[src/rtl/bps_pkg.sv]
// Opcodes shared between the BP-S sequencer and its engines, plus the sequencer state encoding.
package bps_pkg;

   localparam int unsigned OpW = 3;

   localparam logic [OpW-1:0] OP_IDLE       = 3'd0;
   localparam logic [OpW-1:0] OP_LOAD       = 3'd1;
   localparam logic [OpW-1:0] OP_DOWN       = 3'd2;
   localparam logic [OpW-1:0] OP_UP         = 3'd3;
   localparam logic [OpW-1:0] OP_STORE_DOWN = 3'd4;
   localparam logic [OpW-1:0] OP_STORE_UP   = 3'd5;

   typedef enum logic [3:0] {
      StIdle,
      StLoad,
      StLoadW,
      StDown,
      StDownW,
      StStDn,
      StStDnW,
      StUp,
      StUpW,
      StStUp,
      StStUpW
   } seq_state_e;

endpackage

[src/rtl/bps_sequencer.sv]
// Master sequencer for TRW-S belief propagation: one LOAD, then num_iters rounds of
// DOWN / STORE_DOWN / UP / STORE_UP broadcast to all engines, gated by their joined stall.
module bps_sequencer
   import bps_pkg::*;
#(
   parameter int unsigned NUM_ENGINES = 4,
   parameter int unsigned ITER_W      = 8,
   parameter int unsigned OP_W        = 3
) (
   input  logic                   clk,
   input  logic                   rst,
   input  logic                   start_i,
   input  logic [ITER_W-1:0]      num_iters_i,
   input  logic [NUM_ENGINES-1:0] engine_mask_i,
   input  logic                   abort_i,
   input  logic [NUM_ENGINES-1:0] bps_stall_i,
   output logic                   stall_o,
   output logic [OP_W-1:0]        bps_opcode_o,
   output logic [ITER_W-1:0]      iter_count_o,
   output logic                   done_o,
   output logic                   aborted_o
);

   seq_state_e             state_q, state_d;
   logic [ITER_W-1:0]      iter_q, iter_d;
   logic [ITER_W-1:0]      num_q, num_d;
   logic [NUM_ENGINES-1:0] mask_q, mask_d;
   logic                   done_q, done_d;
   logic                   aborted_q, aborted_d;
   logic                   js;
   logic [ITER_W-1:0]      iter_inc;
   logic [OpW-1:0]         op;

   // Engines outside the latched mask never hold the sequence.
   assign js       = |(bps_stall_i & mask_q);
   assign iter_inc = iter_q + ITER_W'(1);

   always_comb begin
      state_d   = state_q;
      iter_d    = iter_q;
      num_d     = num_q;
      mask_d    = mask_q;
      done_d    = 1'b0;
      aborted_d = 1'b0;
      if (state_q == StIdle) begin
         if (start_i) begin
            state_d = StLoad;
            num_d   = num_iters_i;
            mask_d  = engine_mask_i;
            iter_d  = '0;
         end
      end else if (abort_i) begin
         state_d   = StIdle;
         aborted_d = 1'b1;
      end else begin
         case (state_q)
            StLoad:  state_d = StLoadW;
            StLoadW: begin
               if (!js) begin
                  if (num_q == '0) begin
                     state_d = StIdle;
                     done_d  = 1'b1;
                  end else begin
                     state_d = StDown;
                  end
               end
            end
            StDown:  state_d = StDownW;
            StDownW: if (!js) state_d = StStDn;
            StStDn:  state_d = StStDnW;
            StStDnW: if (!js) state_d = StUp;
            StUp:    state_d = StUpW;
            StUpW:   if (!js) state_d = StStUp;
            StStUp:  state_d = StStUpW;
            StStUpW: begin
               if (!js) begin
                  iter_d = iter_inc;
                  if (iter_inc == num_q) begin
                     state_d = StIdle;
                     done_d  = 1'b1;
                  end else begin
                     state_d = StDown;
                  end
               end
            end
            default: state_d = StIdle;
         endcase
      end
   end

   always_ff @(posedge clk) begin
      if (rst) begin
         state_q   <= StIdle;
         iter_q    <= '0;
         num_q     <= '0;
         mask_q    <= '0;
         done_q    <= 1'b0;
         aborted_q <= 1'b0;
      end else begin
         state_q   <= state_d;
         iter_q    <= iter_d;
         num_q     <= num_d;
         mask_q    <= mask_d;
         done_q    <= done_d;
         aborted_q <= aborted_d;
      end
   end

   always_comb begin
      op = OP_IDLE;
      case (state_q)
         StLoad:  op = OP_LOAD;
         StDown:  op = OP_DOWN;
         StStDn:  op = OP_STORE_DOWN;
         StUp:    op = OP_UP;
         StStUp:  op = OP_STORE_UP;
         default: op = OP_IDLE;
      endcase
   end

   assign bps_opcode_o = OP_W'(op);
   assign stall_o      = (state_q != StIdle);
   assign iter_count_o = iter_q;
   assign done_o       = done_q;
   assign aborted_o    = aborted_q;

endmodule

[config.mk]
export PLATFORM = ihp-sg13g2
export DESIGN_NAME = bps_sequencer
export DESIGN_NICKNAME = d
export VERILOG_FILES = /design/src/rtl/bps_pkg.sv /design/src/rtl/bps_sequencer.sv
export SDC_FILE = /design/constraint.sdc
export NUM_CORES = 1
export LEC_CHECK = 0
export BUFFER_PORTS_ARGS = -buffer_cell sg13g2_buf_4
export CORE_UTILIZATION = 56
export CTS_CLUSTER_SIZE = 7
export DETAILED_ROUTE_END_ITERATION = 10
export PLACE_DENSITY = 0.82
export SYNTH_ARGS = -nofsm -noshare
export SYNTH_HDL_FRONTEND = slang
export SYNTH_SLANG_ARGS = --single-unit
export TNS_END_PERCENT = 5
[constraint.sdc]
create_clock -name clk -period 1.95 [get_ports clk]
set_clock_uncertainty 0.15 [all_clocks]
set_input_delay 0.195 -clock clk [delete_from_list [all_inputs] [get_ports clk]]
set_output_delay 0.195 -clock clk [all_outputs]
set_load 0.02 [all_outputs]
Yosys cells after proc, flatten, opt, wreduce, memory -nomap -nowiden --
Index checks and enable logic that the tools add are counted.
Word-level totals: input bits 20, output and inout port bits 14, bits in registers 26
Cells by class: add/subtract/negate cells 1, reductions and logical operators 10, muxes and demuxes 23, equal/unequal tests 19, bitwise logic cells 1
Operator list (number):
- $mux 8 | 5
- $pmux 4 s10 | 1
- $mux 4 | 8
- $ne 4x4->1 const B | 5
- $eq 4x3->1 const B | 4
- $pmux 3 s5 | 1
- $eq 4x4->1 const B | 3
- $add 8x1->8 const B | 1
- $eq 4x2->1 const B | 2
- $eq 8x8->1 | 1
- $logic_not 8->1 | 1
- $reduce_and 6->1 | 1
- $mux 1 | 5
- $and 4x4->4 | 1
- $eq 4x1->1 const B | 1
- $logic_not 4->1 | 1
- $mux 2 | 2
- $ne 2x1->1 const B | 2
- $reduce_and 4->1 | 1
- $reduce_bool 4->1 | 1
- $reduce_or 4->1 | 1
- $reduce_or 3->1 | 1
- $ne 2x2->1 const B | 1
- $pmux 1 s2 | 1
- other kinds (3) | 3

Longest topological paths before layout --
depth in word-level cells 7, depth in mapped cells 8

Worst setup path after synthesis --
Ideal clock, no wire load.
path kind reg2reg, start register iter_q[1] (netlist: iter_count_o[1]), end register state_q[0], setup slack 0.423 ns, arrival time 1.257 ns, setup time 0.120 ns, stages on the path, launching flop included 8, cell sequence dfrbpq_1 -> and4_1 -> buf_4 -> and3_2 -> mux2_1 -> or4_2 -> a21oi_1 -> nor3_1
On the way: cells in the longest elaborated chain, start to end 7
RTL lines:
- start, declared | line bps_sequencer.sv:25 | logic [ITER_W-1:0] iter_q, iter_d;
- start signal, assigned | line bps_sequencer.sv:101 | iter_q <= iter_d;
- $add 8x1->8 | line bps_sequencer.sv:36 | assign iter_inc = iter_q + ITER_W'(1);
- $eq 8x8->1 | line bps_sequencer.sv:78 | if (iter_inc == num_q) begin
- $mux 2 | line bps_sequencer.sv:78
- $mux 4 | line bps_sequencer.sv:76 | if (!js) begin
- $pmux 4 s10 | line bps_sequencer.sv:56 | case (state_q)
- $mux 4 | line bps_sequencer.sv:52 | end else if (abort_i) begin
- $mux 4 | line bps_sequencer.sv:45 | if (state_q == StIdle) begin
- end signal, assigned | line bps_sequencer.sv:93 | state_q <= StIdle;
- end signal, assigned | line bps_sequencer.sv:100 | state_q <= state_d;
- end, declared | line bps_sequencer.sv:24 | seq_state_e state_q, state_d;
No other way between the ends. The select of a mux whose other input is x is not followed. A chain may end at the register's enable or synchronous reset.

Worst setup path in the final report --
start register iter_q[2] (netlist: iter_count_o[2]), end register state_q[0]
The elaborated chain is that of the path after synthesis.

==> impl_metrics.toml <==
[synthesis]
syn_avg_cell_area_um2 = 15.1
netlist_area_um2 = 2870
yosysSeqAreaShare_pct = 44.4
synth_compound_area_share_pct = 15.3
ys_warn_count = 1
synth_comb_area_leader = "simple AND/OR/NAND/NOR gates"
synth_cell_types = 34
syn_inst = 190
synth_simple_gate_area_share_pct = 27.6
synth_xor_area_share_pct = 4.05
synth_mux_area_share_pct = 1.96
ys_seq_elements = 26

[sta]
rsz0062_at_grt = "false"
max_freq_ghz = 0.641
setup_viol = 0
fin_crit_ns = 1.56
timing.hold.ws_ns = 0.0124
hold_viol = 0
worstMarginPinSlew_ns = 0.334
drv_fanout = 0
slew_headroom_pct = 86.7
tns_ns = 0
final_max_slew_viol_count = 0
fin_crit_sh_pct = 80.0

[power_and_ir_drop]
vdd.ir_drop.worst_mv = 2.63
power_frac_comb_pct = 10.4
p_leak_nw = 100
clockPowerShare_pct = 19.6
seq_power_share_pct = 69.9
p_sw_mw = 0.181
p_int_mw = 0.895
power_density_nw_per_um2 = 299
p_sw_share_pct = 16.9

[die]
die_y_um = 107
core_um2 = 4830
die_area_um2 = 11400
nWellTaps = 0
initial_core_util_pct = 59.4
rows = 18
dieWidth_um = 107
io_pins = 34

[worst_setup_path]
worstSetupStartpointType = "flip-flop"
path_class = "reg2reg"
critical_path.top_delay_family = "simple AND/OR/NAND/NOR gates"
r2r_setup_slack_ns = 0.39
cp_data_required_time_ns = 1.89
end_kind = "flip-flop"
slowest_stage = "dfrbpq_1"
crit_chain = "and4_1 -> and3_2 -> mux2_1 -> or4_2 -> a21oi_1 -> nor3_1"
arrival_ns = 1.50
critPathMaxFanout = 7
critPathBufInv = 0
max_stage_delay_ns = 0.27

[drt]
wl_per_cell_um = 20.7
wl_mm = 5.31
detail_route.drc_violations = 0
ant_nets = 0
dr.pass1.iters = 4
drt_iter0_drc = 95
viasPerCell = 5.72
num_vias = 1469

[cts]
htreeDepth = 2
numCtsBuffers = 5
clock_path_buffers = 2
cts_tree = "built"
root_buffer = "buf_4"
cts_setup_buffers = 0
clk_latency_ns = 0.20
cts.sinks = 26
clk_pin_slew_ns = 0.05

[global_route]
overflow = 0
grt_max_degree = 9
grt_pass1_wl_mm = 8.82
grt_pass1_vias = 1446
grtUsageTotal_pct = 7.05
antenna_found_initial = 0

[placed_design]
io_buffers = 33
gp_congestion = 0.495
dp.final_hpwl_mm = 4.19
numPlacedInstances = 247

[finish]
final_net_count = 277
area_growth_pct = 25.3
final_common_cell = "buf_4"
insertedDiodeCount = 0
drive_above_1_share_pct = 17.9
final_cell_mix = "38 x buf_4, 28 x a21oi_1, 28 x nand2_1"
stdcell_count = 257

[status]
outcome = "finished clean"

[flow_run]
maxCapViolCount = 0

[worst_hold_path]
hold_path.class = "in2reg"
-- flip-flops by register name (all words and copies together), names as in the netlist --
| name | flops |
|---|---|
| num_q | 8 |
| iter_count_o | 8 |
| aborted_o | 1 |
| mask_q | 4 |
| done_o | 1 |
| state_q | 4 |
-- path summary, 6_finish.rpt --
| path | startpoint | to | cells after the start |
|---|---|---|---|
| max | iter_count_o[2] | state_q[0] | 6 |
| min | num_iters_i[4] | num_q[4] | 3 |
| max reg2reg | iter_count_o[2] | state_q[0] | 6 |
| min reg2reg | mask_q[1] | mask_q[1] | 2 |
-- cell families after synthesis --
| logic type | Yosys count |
|---|---|
| simple gates | 87 |
| xor+xnor | 8 |
| mux | 3 |
| compound gates | 46 |
| buf+inv | 19 |
| flops | 26 |
| other cells | 1 |
-- per-layer routing --
| layer | global-route usage, % | wire (um) | vias to the layer above |
|---|---|---|---|
| Metal1 | - | - | 783 |
| Metal2 | 17.5 | 2660 | 629 |
| Metal3 | 11.4 | 2360 | 57 |
| Metal4 | 0 | 288 | 0 |
| Metal5 | 0 | 0 | - |
-- timing repair --
action | 4_1_cts | 5_1_grt
endpoints found under the hold margin | 2 | 1
hold buffers | 2 | 1
gates resized for setup | 0 | 0
-- per-stage QoR --
step           cell area [um^2]  util, %  total power [mW]  worst slack (ns)
2_1_floorplan              3050        -             0.828             0.423
3_3_place_gp               3460     71.7             0.866             0.464
3_5_place_dp               3460     71.7             0.869             0.397
4_1_cts                    3580     74.1              1.08             0.399
5_1_grt                    3600     74.4              1.12             0.307
6_report                   3600     74.4              1.08             0.390
-- worst reg2reg max path, stage delays in order (launching register included) --
cell and delay (ns):
dfrbpq_1 0.27, and4_1 0.27, and3_2 0.21, mux2_1 0.17, or4_2 0.24, a21oi_1 0.09
nor3_1 0.05
-- power by group through the flow --
stage                     combinational [mW]  sequential [mW]  clock, mW
after floorplan                       0.0688            0.760          0
after global placement                 0.104            0.762          0
after detailed placement               0.107            0.763          0
after CTS                              0.110            0.752      0.219
after global routing                   0.124            0.753      0.240
final                                  0.112            0.753      0.211
-- synthesized netlist by cell type --
master    instances  area, um^2
a21o_1            1        12.7
a21oi_1          28         254
a221oi_1          2        29.0
a22oi_1           4        43.4
and2_1            6        54.4
and3_2            1        12.7
and4_1            1        14.5
buf_1             3        21.8
buf_2             3        27.2
buf_4             3        43.5
buf_8             2        47.2
dfrbpq_1         26        1270
inv_1             6        32.7
inv_2             2        14.5
mux2_1            2        36.3
mux2_2            1        20.0
nand2_1          28         203
nand2_2           1        10.9
nand2b_1          4        36.3
nand3_1           4        36.3
nand3b_1          3        38.1
nand4_1           4        43.5
nor2_1           10        72.6
nor2b_1           7        63.5
nor3_1           10        90.7
nor4_1            3        32.7
nor4_2            1        21.8
o21ai_1          11        99.8
or3_1             1        12.7
or4_1             1        14.5
or4_2             2        32.7
tiehi             1        7.26
xnor2_1           6        87.1
xor2_1            2        29.0
-- area by class of cell --
| cell class | instances | area [um^2] |
|---|---|---|
| inverters | 8 | 47.2 |
| fillers | 219 | 1240 |
| tie cells | 26 | 189 |
| clock buffers | 5 | 72.6 |
| clock inverters | 2 | 10.9 |
| repair buffers | 46 | 601 |
| flip-flops and latches | 26 | 1270 |
| multi-input cells | 144 | 1400 |
Note: power is estimated with default switching activity, not from simulation.
